## src/rtl/ariane.sv

```systemverilog
// Single-outstanding instruction fetch front end with trap, interrupt, MRET/DRET and debug redirection.
// Define RVFI_TRACE_EN to add registered retirement trace ports (trace_valid_o/trace_pc_o/trace_insn_o).
module ariane #(
  parameter logic [31:0] TRAP_VEC  = 32'h0000_0100,
  parameter logic [31:0] DEBUG_VEC = 32'h0000_0800
) (
  input  logic        clk_i,
  input  logic        rst_i,
  input  logic [31:0] boot_addr_i,
  input  logic [63:0] hart_id_i,
  input  logic [1:0]  irq_i,
  input  logic        ipi_i,
  input  logic        time_irq_i,
  input  logic        debug_req_i,
  output logic        ar_valid_o,
  input  logic        ar_ready_i,
  output logic [31:0] ar_addr_o,
  output logic [3:0]  ar_id_o,
  input  logic        r_valid_i,
  output logic        r_ready_o,
  input  logic [31:0] r_data_i,
  input  logic [1:0]  r_resp_i,
  output logic [31:0] mcause_o,
  output logic [31:0] mepc_o,
  output logic        debug_mode_o
`ifdef RVFI_TRACE_EN
  ,
  output logic        trace_valid_o,
  output logic [31:0] trace_pc_o,
  output logic [31:0] trace_insn_o
`endif
);

  typedef enum logic {FETCH_REQ, FETCH_WAIT} state_e;

  localparam logic [31:0] INSN_MRET = 32'h3020_0073;
  localparam logic [31:0] INSN_DRET = 32'h7b20_0073;

  state_e      state_q, state_d;
  logic [31:0] pc_q, pc_d;
  logic [31:0] mcause_q, mcause_d;
  logic [31:0] mepc_q, mepc_d;
  logic [31:0] dpc_q, dpc_d;
  logic        ie_q, ie_d;
  logic        debug_mode_q, debug_mode_d;
  logic        retire;
  logic [31:0] seq_pc;
  logic        irq_pending;
  logic [30:0] irq_code;
  logic        unused_hart_bits;

  assign seq_pc           = pc_q + 32'd4;
  assign irq_pending      = (|irq_i) | ipi_i | time_irq_i;
  assign unused_hart_bits = ^hart_id_i[63:4];

  // Fixed cause priority: machine external, software, timer, supervisor external.
  always_comb begin
    if (irq_i[0])        irq_code = 31'd11;
    else if (ipi_i)      irq_code = 31'd3;
    else if (time_irq_i) irq_code = 31'd7;
    else                 irq_code = 31'd9;
  end

  always_comb begin
    state_d      = state_q;
    pc_d         = pc_q;
    mcause_d     = mcause_q;
    mepc_d       = mepc_q;
    dpc_d        = dpc_q;
    ie_d         = ie_q;
    debug_mode_d = debug_mode_q;
    retire       = 1'b0;
    case (state_q)
      FETCH_REQ: begin
        if (ar_ready_i) state_d = FETCH_WAIT;
      end
      FETCH_WAIT: begin
        if (r_valid_i) begin
          state_d = FETCH_REQ;
          if (r_resp_i != 2'b00) begin
            mcause_d = 32'd1;
            mepc_d   = pc_q;
            pc_d     = TRAP_VEC;
            ie_d     = 1'b0;
          end else begin
            retire = 1'b1;
            if (debug_req_i && !debug_mode_q) begin
              dpc_d        = seq_pc;
              pc_d         = DEBUG_VEC;
              debug_mode_d = 1'b1;
            end else if (r_data_i == INSN_MRET) begin
              pc_d = mepc_q;
              ie_d = 1'b1;
            end else if (r_data_i == INSN_DRET && debug_mode_q) begin
              pc_d         = dpc_q;
              debug_mode_d = 1'b0;
            end else if (ie_q && !debug_mode_q && irq_pending) begin
              mcause_d = {1'b1, irq_code};
              mepc_d   = seq_pc;
              pc_d     = TRAP_VEC;
              ie_d     = 1'b0;
            end else begin
              pc_d = seq_pc;
            end
          end
        end
      end
      default: state_d = FETCH_REQ;
    endcase
  end

  always_ff @(posedge clk_i) begin
    if (rst_i) begin
      state_q      <= FETCH_REQ;
      pc_q         <= boot_addr_i;
      mcause_q     <= 32'd0;
      mepc_q       <= 32'd0;
      dpc_q        <= 32'd0;
      ie_q         <= 1'b1;
      debug_mode_q <= 1'b0;
    end else begin
      state_q      <= state_d;
      pc_q         <= pc_d;
      mcause_q     <= mcause_d;
      mepc_q       <= mepc_d;
      dpc_q        <= dpc_d;
      ie_q         <= ie_d;
      debug_mode_q <= debug_mode_d;
    end
  end

  // Handshake outputs are masked during reset so an abandoned fetch cannot complete.
  assign ar_valid_o   = (state_q == FETCH_REQ) && !rst_i;
  assign r_ready_o    = (state_q == FETCH_WAIT) && !rst_i;
  assign ar_addr_o    = pc_q;
  assign ar_id_o      = hart_id_i[3:0];
  assign mcause_o     = mcause_q;
  assign mepc_o       = mepc_q;
  assign debug_mode_o = debug_mode_q;

`ifdef RVFI_TRACE_EN
  logic        trace_valid_q, trace_valid_d;
  logic [31:0] trace_pc_q, trace_pc_d;
  logic [31:0] trace_insn_q, trace_insn_d;

  always_comb begin
    trace_valid_d = retire;
    trace_pc_d    = retire ? pc_q : trace_pc_q;
    trace_insn_d  = retire ? r_data_i : trace_insn_q;
  end

  always_ff @(posedge clk_i) begin
    if (rst_i) begin
      trace_valid_q <= 1'b0;
      trace_pc_q    <= 32'd0;
      trace_insn_q  <= 32'd0;
    end else begin
      trace_valid_q <= trace_valid_d;
      trace_pc_q    <= trace_pc_d;
      trace_insn_q  <= trace_insn_d;
    end
  end

  assign trace_valid_o = trace_valid_q;
  assign trace_pc_o    = trace_pc_q;
  assign trace_insn_o  = trace_insn_q;
`endif

endmodule

```

## config.mk

```make
export PLATFORM = asap7
export DESIGN_NAME = ariane
export DESIGN_NICKNAME = d
export VERILOG_FILES = /design/src/rtl/ariane.sv
export SDC_FILE = /design/constraint.sdc
export NUM_CORES = 1
export LEC_CHECK = 0
export ABC_AREA = 1
export ABC_CLOCK_PERIOD_IN_PS = 400
export BUFFER_PORTS_ARGS = -buffer_cell BUFx2_ASAP7_75t_R
export CORE_MARGIN = 3
export CORE_UTILIZATION = 40
export CORNER = TC
export DETAILED_ROUTE_END_ITERATION = 10
export SKIP_LAST_GASP = 1
export SYNTH_ARGS = -nofsm -noshare
export SYNTH_HDL_FRONTEND = slang
export SYNTH_SLANG_ARGS = --single-unit
```

## constraint.sdc

```tcl
# times in ps, capacitances in fF
create_clock -name clk_i -period 400 [get_ports clk_i]
set_input_delay 60 -clock clk_i [delete_from_list [all_inputs] [get_ports clk_i]]
set_output_delay 60 -clock clk_i [all_outputs]
set_load 0.5 [all_outputs]
```

Yosys cells after proc, flatten, opt, wreduce, memory -nomap -nowiden
Index checks and enable logic that the tools add are counted.

Flip-flop bits (word level): 131. Input bits: 139. Output and inout bits: 103.

Multiplexer cells: 32. Reductions and logical operators: 20. Add/subtract/negate cells: 1. Bitwise operators: 4. Equality and inequality tests: 7.

Operators by type and width (count): $mux W32 (18); $add A32 B3 Y32 const B (1); $eq A32 B30 Y1 const B (1); $eq A32 B31 Y1 const B (1); $mux W31 (1); $mux W1 (10); $reduce_and A5 Y1 (2); $reduce_bool A2 Y1 (5); $mux W4 (2); $ne A2 B2 Y1 const B (4); $logic_and A1 B1 Y1 (6); $reduce_and A6 Y1 (1); $reduce_and A4 Y1 (1); $ne A3 B3 Y1 const B (1); $reduce_bool A3 Y1 (1); $logic_not A1 Y1 (2); $not A1 Y1 (2); $or A1 B1 Y1 (2); $pmux W1 S2 (1); $reduce_and A2 Y1 (1); $reduce_or A2 Y1 (1).

Logic depth before layout (Yosys ltp)
Gate-level depths: netlist of run 1.

Depth in word-level cells: 12. Depth in mapped cells: 11.

Least setup slack after synthesis of run 1
OpenSTA, ideal clock, no wires.

Kind: input to register. Start: input r_data_i[31]. End: register mepc_q[17], in the netlist mepc_o[17]. Cell stages on the path: 11. Path slack: 81.2 ps. Arrival time: 298.3 ps. Cell sequence: NOR2x1 -> INVx1 -> NOR2x1 -> NAND2x1 -> NOR2x1 -> AOI21x1 -> NAND2x1 -> AOI21x1 -> BUFx6f -> NOR2x1 -> NOR2x2.

Cells in the longest elaborated chain, start to end: 4. Elaborated cells between the ends (all ways): 6. Classes of those cells: eq/ne (4); reduce/logical (2).

RTL lines: start: declaration (line 21) `input logic [31:0] r_data_i,`; $eq A32 B31 Y1 (line 94) `end else if (r_data_i == INSN_DRET && debug_mode_q) begin`; $logic_and A1 B1 Y1 (line 94); $ne A2 B2 Y1 (no source line); $reduce_and A6 Y1 (no source line) *; end signal: assignment (line 125) `mepc_q <= mepc_d;`; end: declaration (line 42) `logic [31:0] mepc_q, mepc_d;`.

Mark *: on every way between the ends. The rest lies on a longest branch, timed or not. A chain may end at the register's enable or synchronous reset.

Worst setup path after layout of run 1
Start: register pc_q[2], in the netlist ar_addr_o[2]. End: register mepc_q[28], in the netlist mepc_o[28].

Cells in the longest elaborated chain, start to end: 6.

RTL lines: start: declaration (line 40) `logic [31:0] pc_q, pc_d;`; start signal: assignment (line 115) `pc_q <= boot_addr_i;`; start signal: assignment (line 123) `pc_q <= pc_d;`; $add A32 B3 Y32 (line 52) `assign seq_pc = pc_q + 32'd4;`; $mux W32 (line 97) `end else if (ie_q && !debug_mode_q && irq_pending) begin`; $mux W32 (line 94); $mux W32 (line 91) `end else if (r_data_i == INSN_MRET) begin`; $mux W32 (line 87) `if (debug_req_i && !debug_mode_q) begin`; $mux W32 (line 80) `if (r_resp_i != 2'b00) begin`.

No other way between the ends. The select of a mux whose other input is x is not followed.

==> impl_metrics.xml, run 1 <==
<?xml version="1.0" encoding="UTF-8"?>
<metrics>
  <group name="timing">
    <metric name="max_freq" unit="MHz">2800</metric>
    <metric name="period_share" unit="%">89.2</metric>
    <metric name="timing_worst_slew_pin_value" unit="ps">179</metric>
    <metric name="rsz0062_at_grt" unit="">false</metric>
    <metric name="timing.max_slew.rel_slack" unit="%">44.0</metric>
    <metric name="worst_clock_skew" unit="ps">6.62</metric>
    <metric name="finalCriticalPeriod" unit="ps">357</metric>
    <metric name="finalWorstSetupSlack" unit="ps">43.0</metric>
    <metric name="final-max-slew-violation-count" unit="">0</metric>
    <metric name="timing.final.hold_violations" unit="">0</metric>
    <metric name="setup-violations-final" unit="">0</metric>
    <metric name="setup_tns" unit="ps">0</metric>
  </group>
  <group name="layout">
    <metric name="finalNetCount" unit="">1255</metric>
    <metric name="num-fill-cells" unit="">1636</metric>
    <metric name="antenna-diode-count" unit="">0</metric>
    <metric name="syn_to_final_growth" unit="%">11.4</metric>
    <metric name="final_cells" unit="">1242</metric>
    <metric name="post_route_cells_drive_above_1_share" unit="%">25.5</metric>
    <metric name="utilization" unit="%">45.7</metric>
  </group>
  <group name="setup_path">
    <metric name="crit_path_start_kind" unit="">flop</metric>
    <metric name="timing.critical_path.required" unit="ps">453</metric>
    <metric name="path_cells" unit="">NOR2x1, NAND2x1, NOR2x1, NAND2x2, NOR2x1, NAND2x1, NAND2x1, OAI21x1, NAND2x1, AOI21x1</metric>
    <metric name="cp-end-kind" unit="">flop</metric>
    <metric name="critPathMaxFanout" unit="">5</metric>
    <metric name="timing.critical_path.arrival" unit="ps">410</metric>
    <metric name="critPathMostFrequentCell" unit="">NAND2x1</metric>
    <metric name="path_delay_family" unit="">simple AND/OR/NAND/NOR gates</metric>
    <metric name="cpMaxStageDelayCell" unit="">DFFHQNx1</metric>
    <metric name="worstSetupPathType" unit="">flop to flop</metric>
    <metric name="critPathMaxStageDelay" unit="ps">72</metric>
    <metric name="path_buf_inv" unit="">0</metric>
  </group>
  <group name="synth">
    <metric name="asyncSetResetFlopFracSynth" unit="%">0</metric>
    <metric name="yosysWarnings" unit="">1</metric>
    <metric name="synth_seq_area_share" unit="%">26.7</metric>
    <metric name="yosys.cell_count.top_type" unit="">NAND2x1</metric>
    <metric name="netlist.area_leader.share" unit="%">26.7</metric>
    <metric name="synth-main-ff-cell" unit="">DFFHQNx1</metric>
    <metric name="yosys-top-cells-count" unit="">153 x NAND2x1, 128 x NOR2x1, 117 x INVx1</metric>
    <metric name="post_synth_instance_area" unit="um^2">114</metric>
    <metric name="netlist_instances" unit="">995</metric>
    <metric name="syn-mean-instance-area" unit="um^2">0.114</metric>
    <metric name="post_synth_main_area_contributors" unit="">DFFHQNx1 27%, NAND2x1 12%, NOR2x1 9.9%, AOI21x1 9.5%, OAI21x1 9.4%</metric>
    <metric name="yosysTopAreaCell" unit="">DFFHQNx1</metric>
    <metric name="ys_ff_latch" unit="">104</metric>
    <metric name="yosysUniqueCellTypes" unit="">27</metric>
  </group>
  <group name="die">
    <metric name="floorplan.core_area" unit="um^2">277</metric>
    <metric name="placementRows" unit="">61</metric>
    <metric name="die_height" unit="um">22.9</metric>
    <metric name="die_extent_in_x" unit="um">22.9</metric>
    <metric name="dieArea" unit="um^2">522</metric>
    <metric name="io_pins" unit="">242</metric>
    <metric name="initial_core_util" unit="%">41.1</metric>
  </group>
  <group name="clock_tree">
    <metric name="post_cts_resize_count" unit="">0</metric>
    <metric name="insertion_delay" unit="ps">69</metric>
    <metric name="postCtsHoldBufs" unit="">0</metric>
    <metric name="clk_path_buf_depth" unit="">2</metric>
    <metric name="cts_tree" unit="">built</metric>
    <metric name="cts_inserted_buffers" unit="">9</metric>
    <metric name="clk_pin_slew_worst_paths" unit="ps">34</metric>
    <metric name="cts-htree-levels" unit="">3</metric>
    <metric name="clock-root-buffer" unit="">BUFx4</metric>
    <metric name="cts_post_setup_buffers_inserted" unit="">0</metric>
    <metric name="tritoncts_num_sinks" unit="">104</metric>
  </group>
  <group name="grt">
    <metric name="grt_first_pass_wirelength" unit="mm">4.59</metric>
    <metric name="grt_remaining_overflow" unit="">0</metric>
    <metric name="grt_max_degree" unit="">40</metric>
    <metric name="via_count_of_the_first_global_routing_pass" unit="">7794</metric>
    <metric name="grtUsageTotal" unit="%">6.97</metric>
  </group>
  <group name="pwr">
    <metric name="leakagePower" unit="nW">100</metric>
    <metric name="clkPwrFrac" unit="%">24.6</metric>
    <metric name="switch_pwr" unit="mW">0.248</metric>
    <metric name="p_seq_share" unit="%">47.2</metric>
    <metric name="vdd_ir_drop_max" unit="uV">1480</metric>
    <metric name="switching_part_of_the_total_power" unit="%">33.8</metric>
    <metric name="power.density" unit="nW/um^2">5800</metric>
    <metric name="cellInternalPower" unit="mW">0.486</metric>
    <metric name="power.combinational.fraction" unit="%">28.2</metric>
  </group>
  <group name="placement">
    <metric name="placement.io_buffers" unit="">146</metric>
    <metric name="finalWeightedCongestion" unit="">0.540</metric>
    <metric name="preCtsSetupSlack" unit="ps">43.1</metric>
    <metric name="detailed_placement_wirelength_estimate" unit="mm">2.39</metric>
    <metric name="place_inst" unit="">1227</metric>
  </group>
  <group name="flow_run">
    <metric name="max_cap_viols" unit="">0</metric>
  </group>
  <group name="drt">
    <metric name="avgRoutedWirePerCell" unit="um">2.48</metric>
    <metric name="m2Wirelength" unit="mm">1.18</metric>
    <metric name="num_vias" unit="">8356</metric>
    <metric name="drc_errors" unit="">0</metric>
    <metric name="drt_pass1_iterations" unit="">4</metric>
    <metric name="totalWireLength" unit="mm">3.08</metric>
    <metric name="dr.first_iter.drc_count" unit="">82</metric>
    <metric name="wl_m3" unit="mm">1.41</metric>
    <metric name="wl_m4" unit="um">369</metric>
    <metric name="vias_per_cell" unit="">6.73</metric>
    <metric name="ant_nets" unit="">0</metric>
  </group>
  <group name="status">
    <metric name="outcome" unit="">complete, no violations</metric>
  </group>
  <group name="hold_path">
    <metric name="hold_class" unit="">input pin to flop</metric>
  </group>
</metrics>
## layout make-up
cell class	count	area [um^2]	area share, %
clock buffers	13	1.57	1.24
well taps	122	3.56	2.81
repair buffers	169	13.0	10.2
clock inverters	2	0.146	0.115
multi-input cells	685	71.4	56.5
tie cells	27	1.18	0.933
flip-flops and latches	104	30.3	24.0
inverters	120	5.34	4.22
## power by group through the flow
stage          Combinational, mW  Clock [mW]  Sequential, mW
3_5_place_dp               0.209           0           0.360
6_report                   0.207       0.180           0.346
3_3_place_gp               0.208           0           0.360
4_1_cts                    0.210       0.183           0.346
5_1_grt                    0.220       0.190           0.348
2_1_floorplan              0.163           0           0.356
## logic make-up after synthesis
kind of cell	Yosys count	share of synthesized area, %
buf+inv	205	10.4
compound gates	294	28.8
flops	104	26.7
xor+xnor	20	2.82
other cells	1	0.0385
simple gates	371	31.3
## cell usage in the layout (no fill, tap or decap), types with 10 or more instances in the layout
cell	instances
NAND2x1	153
BUFx2	148
NOR2x1	128
INVx1	114
DFFHQNx1	104
AOI21x1	93
OAI21x1	92
AO21x1	56
OA21x2	31
TIELOx1	27
AND2x2	26
XOR2x2	19
BUFx3	19
NOR3x1	17
AOI22x1	15
NAND3x1	13
NOR2x2	10
AND3x1	10
## routing by layer
layer  vias to the layer above  GRT usage, %  part of all wire, %
M6                           0             0                    0
M1                        3366             -                    -
M4                         100          4.23                   12
M3                         364          13.4                   46
M7                           -             0                    0
M2                        4524          14.5                   38
M5                           2          1.95                  3.8
## final timing paths
kind         slack, ps  depth (start not counted)            to           start
min                  6                          3  ar_addr_o[6]  boot_addr_i[6]
max                 43                         10    mepc_o[28]    ar_addr_o[2]
min reg2reg         55                          1      dpc_q[3]        dpc_q[3]
max reg2reg         43                         10    mepc_o[28]    ar_addr_o[2]
## sequential cells by signal (all words and copies together), names as in the netlist
register,flops
mepc_o,32
ar_addr_o,32
state_q,1
debug_mode_o,1
mcause_o,5
ie_q,1
dpc_q,32
## worst reg2reg max path: cells and delay by family (launching register included)
family | cells | stage delay, ps
simple gates | 8 | 238
flops | 1 | 72
compound gates | 2 | 32
## stage by stage
stage               power, mW  cell area, um^2  hold slack [ps]
floorplan               0.519              115             54.6
global placement        0.568              125             56.0
detailed placement      0.569              125             56.5
CTS                     0.739              127             5.51
global route            0.758              127             4.15
finish                  0.734              127             6.45
(Power assumes the default switching activity.)
==> run 2: changes to the inputs <==
--- a/config.mk
+++ b/config.mk
@@ -6,9 +6,9 @@
 export NUM_CORES = 1
 export LEC_CHECK = 0
 export ABC_AREA = 1
-export ABC_CLOCK_PERIOD_IN_PS = 400
+export ABC_CLOCK_PERIOD_IN_PS = 453
 export BUFFER_PORTS_ARGS = -buffer_cell BUFx2_ASAP7_75t_R
-export CORE_MARGIN = 3
+export CORE_MARGIN = 1
 export CORE_UTILIZATION = 40
 export CORNER = TC
 export DETAILED_ROUTE_END_ITERATION = 10
==> constraint.sdc (replaced) <==
# times in ps, capacitances in fF
create_clock -name clk_i -period 453 [get_ports clk_i]
set_input_delay 67.95 -clock clk_i [delete_from_list [all_inputs] [get_ports clk_i]]
set_output_delay 67.95 -clock clk_i [all_outputs]
set_load 0.5 [all_outputs]
==> run 2 against run 1 <==
Effect of this change: worst hold slack improved by 7.9 ps; sequential share of layout area fell by 0.052 points; die area fell by 32%; largest cell class unchanged.
==> impl_metrics.xml, run 2 (same netlist as run 1, synthesis figures left out) <==
<?xml version="1.0" encoding="UTF-8"?>
<metrics>
  <group name="placement">
    <metric name="preCtsSetupSlack" unit="ps">94.4</metric>
    <metric name="detailed_placement_wirelength_estimate" unit="mm">1.99</metric>
    <metric name="placement.io_buffers" unit="">146</metric>
    <metric name="finalWeightedCongestion" unit="">0.561</metric>
  </group>
  <group name="hold_path">
    <metric name="hold_class" unit="">input pin to flop</metric>
    <metric name="hold_path_startpoint" unit="">boot_addr_i[5]</metric>
    <metric name="hold_path_depth" unit="">3</metric>
    <metric name="hold_path_end" unit="">ar_addr_o[5]</metric>
  </group>
  <group name="timing">
    <metric name="max_freq" unit="MHz">2780</metric>
    <metric name="timing.max_slew.rel_slack" unit="%">44.3</metric>
    <metric name="rsz0062_at_grt" unit="">false</metric>
    <metric name="worst_hold_slack" unit="ps">14.4</metric>
    <metric name="setup-violations-final" unit="">0</metric>
    <metric name="setup_tns" unit="ps">0</metric>
    <metric name="timing.final.hold_violations" unit="">0</metric>
    <metric name="timing_worst_slew_pin_value" unit="ps">178</metric>
    <metric name="worst_clock_skew" unit="ps">5.84</metric>
    <metric name="final-max-slew-violation-count" unit="">0</metric>
    <metric name="period_share" unit="%">79.3</metric>
    <metric name="finalWorstSetupSlack" unit="ps">93.7</metric>
    <metric name="finalCriticalPeriod" unit="ps">359</metric>
  </group>
  <group name="clock_tree">
    <metric name="clk_pin_slew_worst_paths" unit="ps">33</metric>
    <metric name="clock-root-buffer" unit="">BUFx4</metric>
    <metric name="post_cts_resize_count" unit="">0</metric>
    <metric name="cts_inserted_buffers" unit="">9</metric>
    <metric name="cts_post_setup_buffers_inserted" unit="">0</metric>
    <metric name="tritoncts_num_sinks" unit="">104</metric>
    <metric name="cts_tree" unit="">built</metric>
    <metric name="clk_path_buf_depth" unit="">2</metric>
    <metric name="insertion_delay" unit="ps">69</metric>
    <metric name="postCtsHoldBufs" unit="">0</metric>
    <metric name="cts-htree-levels" unit="">3</metric>
  </group>
  <group name="setup_path">
    <metric name="crit_path_start_kind" unit="">flop</metric>
    <metric name="worst_r2r_path_depth" unit="">10</metric>
    <metric name="path_buf_inv" unit="">0</metric>
    <metric name="path_delay_family" unit="">simple AND/OR/NAND/NOR gates</metric>
    <metric name="critPathMostFrequentCell" unit="">NAND2x1</metric>
    <metric name="reg2reg_setup_slack" unit="ps">94</metric>
    <metric name="timing.critical_path.required" unit="ps">506</metric>
    <metric name="rr_startpoint" unit="">ar_addr_o[2]</metric>
    <metric name="timing.critical_path.arrival" unit="ps">412</metric>
    <metric name="worstSetupPathType" unit="">flop to flop</metric>
    <metric name="worstReg2RegEnd" unit="">mepc_o[28]</metric>
    <metric name="path_cells" unit="">NOR2x1, NAND2x1, NOR2x1, NAND2x2, NOR2x1, NAND2x1, NAND2x1, OAI21x1, NAND2x1, AOI21x1</metric>
    <metric name="critPathMaxStageDelay" unit="ps">72</metric>
    <metric name="cp-end-kind" unit="">flop</metric>
    <metric name="critPathMaxFanout" unit="">5</metric>
    <metric name="cpMaxStageDelayCell" unit="">DFFHQNx1</metric>
  </group>
  <group name="drt">
    <metric name="drt_pass1_iterations" unit="">4</metric>
    <metric name="avgRoutedWirePerCell" unit="um">2.18</metric>
    <metric name="totalWireLength" unit="mm">2.71</metric>
    <metric name="ant_nets" unit="">0</metric>
    <metric name="vias_per_cell" unit="">6.84</metric>
    <metric name="num_vias" unit="">8515</metric>
    <metric name="dr.first_iter.drc_count" unit="">92</metric>
    <metric name="drc_errors" unit="">0</metric>
  </group>
  <group name="grt">
    <metric name="grtUsageTotal" unit="%">9.22</metric>
    <metric name="globalRoutem2Util" unit="%">21.6</metric>
    <metric name="grt_util_m3" unit="%">18.4</metric>
    <metric name="grt_remaining_overflow" unit="">0</metric>
    <metric name="via_count_of_the_first_global_routing_pass" unit="">7895</metric>
    <metric name="grt_util_m4" unit="%">2.89</metric>
    <metric name="grt_first_pass_wirelength" unit="mm">4.17</metric>
    <metric name="grt_max_degree" unit="">46</metric>
    <metric name="grt-busiest-layer" unit="">M2</metric>
  </group>
  <group name="pwr">
    <metric name="clkPwrFrac" unit="%">26.8</metric>
    <metric name="cellInternalPower" unit="mW">0.444</metric>
    <metric name="p_seq_share" unit="%">45.9</metric>
    <metric name="power.density" unit="nW/um^2">5260</metric>
    <metric name="power.combinational.fraction" unit="%">27.3</metric>
    <metric name="switch_pwr" unit="mW">0.223</metric>
    <metric name="switching_part_of_the_total_power" unit="%">33.4</metric>
    <metric name="leakagePower" unit="nW">101</metric>
    <metric name="vdd_ir_drop_max" unit="uV">1540</metric>
  </group>
  <group name="layout">
    <metric name="syn_to_final_growth" unit="%">11.6</metric>
    <metric name="commonest_cells_after_routing_fill_and_taps_aside" unit="">153 x NAND2x1, 145 x BUFx2, 128 x NOR2x1, 114 x INVx1, 104 x DFFHQNx1</metric>
    <metric name="most_common_cell_after_layout_fill_and_taps_aside" unit="">NAND2x1</metric>
    <metric name="post_route_cells_drive_above_1_share" unit="%">25.5</metric>
    <metric name="finalNetCount" unit="">1254</metric>
    <metric name="antenna-diode-count" unit="">0</metric>
  </group>
  <group name="status">
    <metric name="outcome" unit="">complete, no violations</metric>
  </group>
  <group name="die">
    <metric name="die_height" unit="um">18.9</metric>
    <metric name="io_pins" unit="">242</metric>
    <metric name="dieArea" unit="um^2">355</metric>
    <metric name="initial_core_util" unit="%">40.4</metric>
    <metric name="placementRows" unit="">62</metric>
    <metric name="floorplan.core_area" unit="um^2">281</metric>
    <metric name="die_extent_in_x" unit="um">18.9</metric>
  </group>
  <group name="flow_run">
    <metric name="max_cap_viols" unit="">0</metric>
  </group>
</metrics>
==> run 2: worst max path at each step <==
| stage | end | depth (start not counted) | start | slack (ps) |
|---|---|---|---|---|
| after floorplan | mepc_o[17] | 11 | r_data_i[31] | 126 |
| after global placement | mepc_o[17] | 12 | r_data_i[7] | 95 |
| after global routing | mepc_o[30] | 9 | ar_addr_o[2] | 80 |
| final | mepc_o[28] | 10 | ar_addr_o[2] | 94 |
| after CTS | mepc_o[30] | 9 | ar_addr_o[2] | 96 |
| after detailed placement | mepc_o[17] | 12 | r_data_i[7] | 94 |
==> run 2: worst min-delay path, cell delays in order <==
cell	delay [ps]
BUFx2	16
AOI22x1	10
NAND2x1	9
==> run 2: through the flow <==
| stage | utilization [%] | cell area, um^2 | power (mW) | instances |
|---|---|---|---|---|
| 2_1_floorplan | - | 115 | 0.459 | 1021 |
| 3_3_place_gp | 44.4 | 125 | 0.500 | 1228 |
| 3_5_place_dp | 44.4 | 125 | 0.500 | 1228 |
| 4_1_cts | 45.1 | 127 | 0.670 | 1244 |
| 5_1_grt | 45.1 | 127 | 0.687 | 1244 |
| 6_report | 45.1 | 127 | 0.667 | 1244 |
==> run 2: routing by layer <==
metal	routed length (um)	up-vias
M1	-	3365
M2	1120	4613
M3	1290	440
M4	239	97
M5	63	0
M6	0	0
M7	0	-
==> run 2: final cells by class <==
class / instances / area, um^2
Clock inverter: 2 / 0.175
Sequential cell: 104 / 30.3
Tie cell: 27 / 1.18
Multi-Input combinational cell: 685 / 71.4
Timing Repair Buffer: 168 / 12.8
Fill cell: 1585 / 154
Clock buffer: 14 / 1.91
Tap cell: 124 / 3.62
Inverter: 120 / 5.34
==> run 2: power groups by stage <==
stage / combinational (mW) / clock, mW / sequential (mW)
finish: 0.182 / 0.179 / 0.306
floorplan: 0.144 / 0 / 0.314
global route: 0.192 / 0.187 / 0.307
global placement: 0.182 / 0 / 0.318
detailed placement: 0.183 / 0 / 0.318
CTS: 0.183 / 0.181 / 0.306
==> run 3: changes to the inputs <==
--- a/config.mk
+++ b/config.mk
@@ -5,13 +5,14 @@
 export SDC_FILE = /design/constraint.sdc
 export NUM_CORES = 1
 export LEC_CHECK = 0
-export ABC_AREA = 1
-export ABC_CLOCK_PERIOD_IN_PS = 453
+export ABC_AREA = 0
+export ABC_CLOCK_PERIOD_IN_PS = 370
 export BUFFER_PORTS_ARGS = -buffer_cell BUFx2_ASAP7_75t_R
 export CORE_MARGIN = 1
 export CORE_UTILIZATION = 40
 export CORNER = TC
 export DETAILED_ROUTE_END_ITERATION = 10
+export PLACE_DENSITY = 0.66
 export SKIP_LAST_GASP = 1
 export SYNTH_ARGS = -nofsm -noshare
 export SYNTH_HDL_FRONTEND = slang
==> constraint.sdc (replaced) <==
# times in ps, capacitances in fF
create_clock -name clk_i -period 370 [get_ports clk_i]
set_input_delay 55.5 -clock clk_i [delete_from_list [all_inputs] [get_ports clk_i]]
set_output_delay 55.5 -clock clk_i [all_outputs]
set_load 0.5 [all_outputs]
==> run 3 against run 2 <==
Effect of this change: combinational power is 8% higher; non-clock buffer count rose by 23; flip-flop and latch count stayed put; critical endpoint is now mepc_o[21]; count of clock-buffer cells in the layout is 1 lower; sequential power up 25%.
==> impl_metrics.xml, run 3 <==
<?xml version="1.0" encoding="UTF-8"?>
<metrics>
  <group name="status">
    <metric name="outcome" unit="">complete, no violations</metric>
  </group>
  <group name="setup_path">
    <metric name="rr_startpoint" unit="">ar_addr_o[9]</metric>
    <metric name="critPathMaxStageDelay" unit="ps">69</metric>
    <metric name="timing.critical_path.required" unit="ps">422</metric>
    <metric name="worstSetupPathType" unit="">flop to flop</metric>
    <metric name="timing.critical_path.arrival" unit="ps">406</metric>
    <metric name="critPathMaxFanout" unit="">8</metric>
    <metric name="critPathMostFrequentCell" unit="">OR3x1</metric>
    <metric name="cp-end-kind" unit="">flop</metric>
    <metric name="worst_r2r_path_depth" unit="">7</metric>
    <metric name="cpMaxStageDelayCell" unit="">DFFHQNx1</metric>
    <metric name="crit_path_start_kind" unit="">flop</metric>
    <metric name="path_delay_family" unit="">simple AND/OR/NAND/NOR gates</metric>
    <metric name="path_buf_inv" unit="">0</metric>
    <metric name="path_cells" unit="">OR4x1, OR3x1, OR3x1, OR2x2, XNOR2x2, NAND2x1, AOI221x1</metric>
    <metric name="worstReg2RegEnd" unit="">mepc_o[21]</metric>
    <metric name="reg2reg_setup_slack" unit="ps">17</metric>
  </group>
  <group name="synth">
    <metric name="post_synth_main_area_contributors" unit="">DFFHQNx1 32%, OA211x2 7.7%, NAND2x1 6.9%, BUFx2 6.4%, OA21x2 6.2%</metric>
    <metric name="yosys-top-cells-count" unit="">106 x INVx1, 104 x DFFHQNx1, 82 x BUFx2</metric>
    <metric name="netlist.area_leader.share" unit="%">32.2</metric>
    <metric name="yosysWarnings" unit="">1</metric>
    <metric name="asyncSetResetFlopFracSynth" unit="%">0</metric>
    <metric name="yosysUniqueCellTypes" unit="">34</metric>
    <metric name="synth_seq_area_share" unit="%">32.2</metric>
    <metric name="ys_ff_latch" unit="">104</metric>
    <metric name="yosys.cell_count.top_type" unit="">INVx1</metric>
    <metric name="yosysTopAreaCell" unit="">DFFHQNx1</metric>
    <metric name="syn-mean-instance-area" unit="um^2">0.119</metric>
    <metric name="synth-main-ff-cell" unit="">DFFHQNx1</metric>
    <metric name="post_synth_instance_area" unit="um^2">94.1</metric>
    <metric name="netlist_instances" unit="">788</metric>
  </group>
  <group name="drt">
    <metric name="drc_errors" unit="">0</metric>
    <metric name="num_vias" unit="">7380</metric>
    <metric name="totalWireLength" unit="mm">2.26</metric>
    <metric name="drt_pass1_iterations" unit="">4</metric>
    <metric name="wl_m3" unit="mm">1.02</metric>
    <metric name="wl_m4" unit="um">211</metric>
    <metric name="avgRoutedWirePerCell" unit="um">2.17</metric>
    <metric name="vias_per_cell" unit="">7.10</metric>
    <metric name="m2Wirelength" unit="um">957</metric>
    <metric name="dr.first_iter.drc_count" unit="">204</metric>
    <metric name="ant_nets" unit="">0</metric>
  </group>
  <group name="layout">
    <metric name="final_cells" unit="">1039</metric>
    <metric name="commonest_cells_after_routing_fill_and_taps_aside" unit="">147 x BUFx2, 105 x INVx1, 104 x DFFHQNx1, 74 x NAND2x1, 62 x OA211x2</metric>
    <metric name="antenna-diode-count" unit="">0</metric>
    <metric name="most_common_cell_after_layout_fill_and_taps_aside" unit="">BUFx2</metric>
    <metric name="finalNetCount" unit="">1061</metric>
    <metric name="syn_to_final_growth" unit="%">15.0</metric>
    <metric name="post_route_cells_drive_above_1_share" unit="%">43.9</metric>
    <metric name="utilization" unit="%">46.8</metric>
  </group>
  <group name="die">
    <metric name="initial_core_util" unit="%">40.7</metric>
    <metric name="io_pins" unit="">242</metric>
    <metric name="dieArea" unit="um^2">301</metric>
    <metric name="die_extent_in_x" unit="um">17.3</metric>
    <metric name="placementRows" unit="">56</metric>
    <metric name="die_height" unit="um">17.3</metric>
    <metric name="floorplan.core_area" unit="um^2">231</metric>
  </group>
  <group name="hold_path">
    <metric name="hold_path_depth" unit="">2</metric>
    <metric name="hold_path_startpoint" unit="">ar_ready_i</metric>
    <metric name="hold_class" unit="">input pin to flop</metric>
    <metric name="hold_path_end" unit="">state_q</metric>
  </group>
  <group name="grt">
    <metric name="grtUsageTotal" unit="%">9.01</metric>
    <metric name="grt_first_pass_wirelength" unit="mm">3.49</metric>
    <metric name="via_count_of_the_first_global_routing_pass" unit="">6903</metric>
    <metric name="grt_remaining_overflow" unit="">0</metric>
    <metric name="grt_max_degree" unit="">60</metric>
  </group>
  <group name="clock_tree">
    <metric name="cts_inserted_buffers" unit="">9</metric>
    <metric name="postCtsHoldBufs" unit="">0</metric>
    <metric name="clk_pin_slew_worst_paths" unit="ps">33</metric>
    <metric name="post_cts_resize_count" unit="">0</metric>
    <metric name="tritoncts_num_sinks" unit="">104</metric>
    <metric name="clk_path_buf_depth" unit="">2</metric>
    <metric name="cts_tree" unit="">built</metric>
    <metric name="cts-htree-levels" unit="">3</metric>
    <metric name="clock-root-buffer" unit="">BUFx4</metric>
    <metric name="insertion_delay" unit="ps">68</metric>
    <metric name="cts_post_setup_buffers_inserted" unit="">0</metric>
  </group>
  <group name="timing">
    <metric name="timing.max_slew.rel_slack" unit="%">46.6</metric>
    <metric name="timing.final.hold_violations" unit="">0</metric>
    <metric name="max_freq" unit="MHz">2830</metric>
    <metric name="worst_hold_slack" unit="ps">6.49</metric>
    <metric name="setup_tns" unit="ps">0</metric>
    <metric name="worst_clock_skew" unit="ps">5.81</metric>
    <metric name="period_share" unit="%">95.5</metric>
    <metric name="rsz0062_at_grt" unit="">false</metric>
    <metric name="setup-violations-final" unit="">0</metric>
    <metric name="timing_worst_slew_pin_value" unit="ps">171</metric>
    <metric name="final-max-slew-violation-count" unit="">0</metric>
    <metric name="finalCriticalPeriod" unit="ps">353</metric>
  </group>
  <group name="pwr">
    <metric name="total_power" unit="mW">0.769</metric>
    <metric name="vdd_ir_drop_max" unit="uV">2830</metric>
    <metric name="leakagePower" unit="nW">95.9</metric>
    <metric name="power.density" unit="nW/um^2">7110</metric>
  </group>
  <group name="placement">
    <metric name="place_inst" unit="">1023</metric>
    <metric name="finalWeightedCongestion" unit="">0.559</metric>
    <metric name="detailed_placement_wirelength_estimate" unit="mm">1.65</metric>
    <metric name="placement.io_buffers" unit="">146</metric>
  </group>
  <group name="flow_run">
    <metric name="max_cap_viols" unit="">0</metric>
  </group>
</metrics>
-- run 3: cell families after synthesis --
group / after synthesis / synth area share, %
XOR/XNOR: 28 / 4.77
AO/OA/AOI/OAI: 242 / 29.7
buffers and inverters: 200 / 12.7
AND/OR/NAND/NOR: 213 / 20.5
flip-flops: 104 / 32.2
other: 1 / 0.0465
-- run 3: worst reg2reg max path: stages (launching register included) --
cell and delay [ps]:
DFFHQNx1 69, OR4x1 50, OR3x1 54, OR3x1 64, OR2x2 40, XNOR2x2 35, NAND2x1 11, AOI221x1 16
-- run 3: worst max-delay path by stage --
stage,from,end,slack (ps),cells past startpoint
4_1_cts,ar_addr_o[9],mepc_o[21],18,7
3_3_place_gp,r_data_i[19],ar_addr_o[20],-22,8
5_1_grt,ar_addr_o[9],mepc_o[21],7,7
2_1_floorplan,r_data_i[19],ar_addr_o[1],5,8
3_5_place_dp,r_data_i[19],ar_addr_o[20],-23,8
6_report,ar_addr_o[9],mepc_o[21],17,7
-- run 3: layout make-up --
cell class	count	area (um^2)
multi-input combinational	483	51.7
tie	27	1.18
sequential	104	30.3
clock inverter	3	0.262
inverter	106	4.65
fill	1226	123
tap	112	3.27
clock buffer	13	1.52
timing repair buffer	191	15.2
-- run 3: power by group --
group / switching (mW) / internal [mW] / total (mW)
registers: 0.0214 / 0.360 / 0.381
clock network: 0.114 / 0.0784 / 0.192
logic: 0.0914 / 0.105 / 0.196
total: 0.226 / 0.543 / 0.769
-- run 3: metrics by stage --
stage,cell area (um^2),setup slack [ps]
6_report,108,16.7
5_1_grt,108,6.90
4_1_cts,108,18.3
3_5_place_dp,106,-22.9
3_3_place_gp,106,-22.5
2_1_floorplan,95.2,5.13
-- run 3: metal layers --
metal / share of wire, % / GRT usage [%]
M7: 0 / 0
M6: 0 / 0
M5: 3.1 / 2.21
M4: 9.3 / 3.15
M3: 45 / 17.0
M2: 42 / 21.8
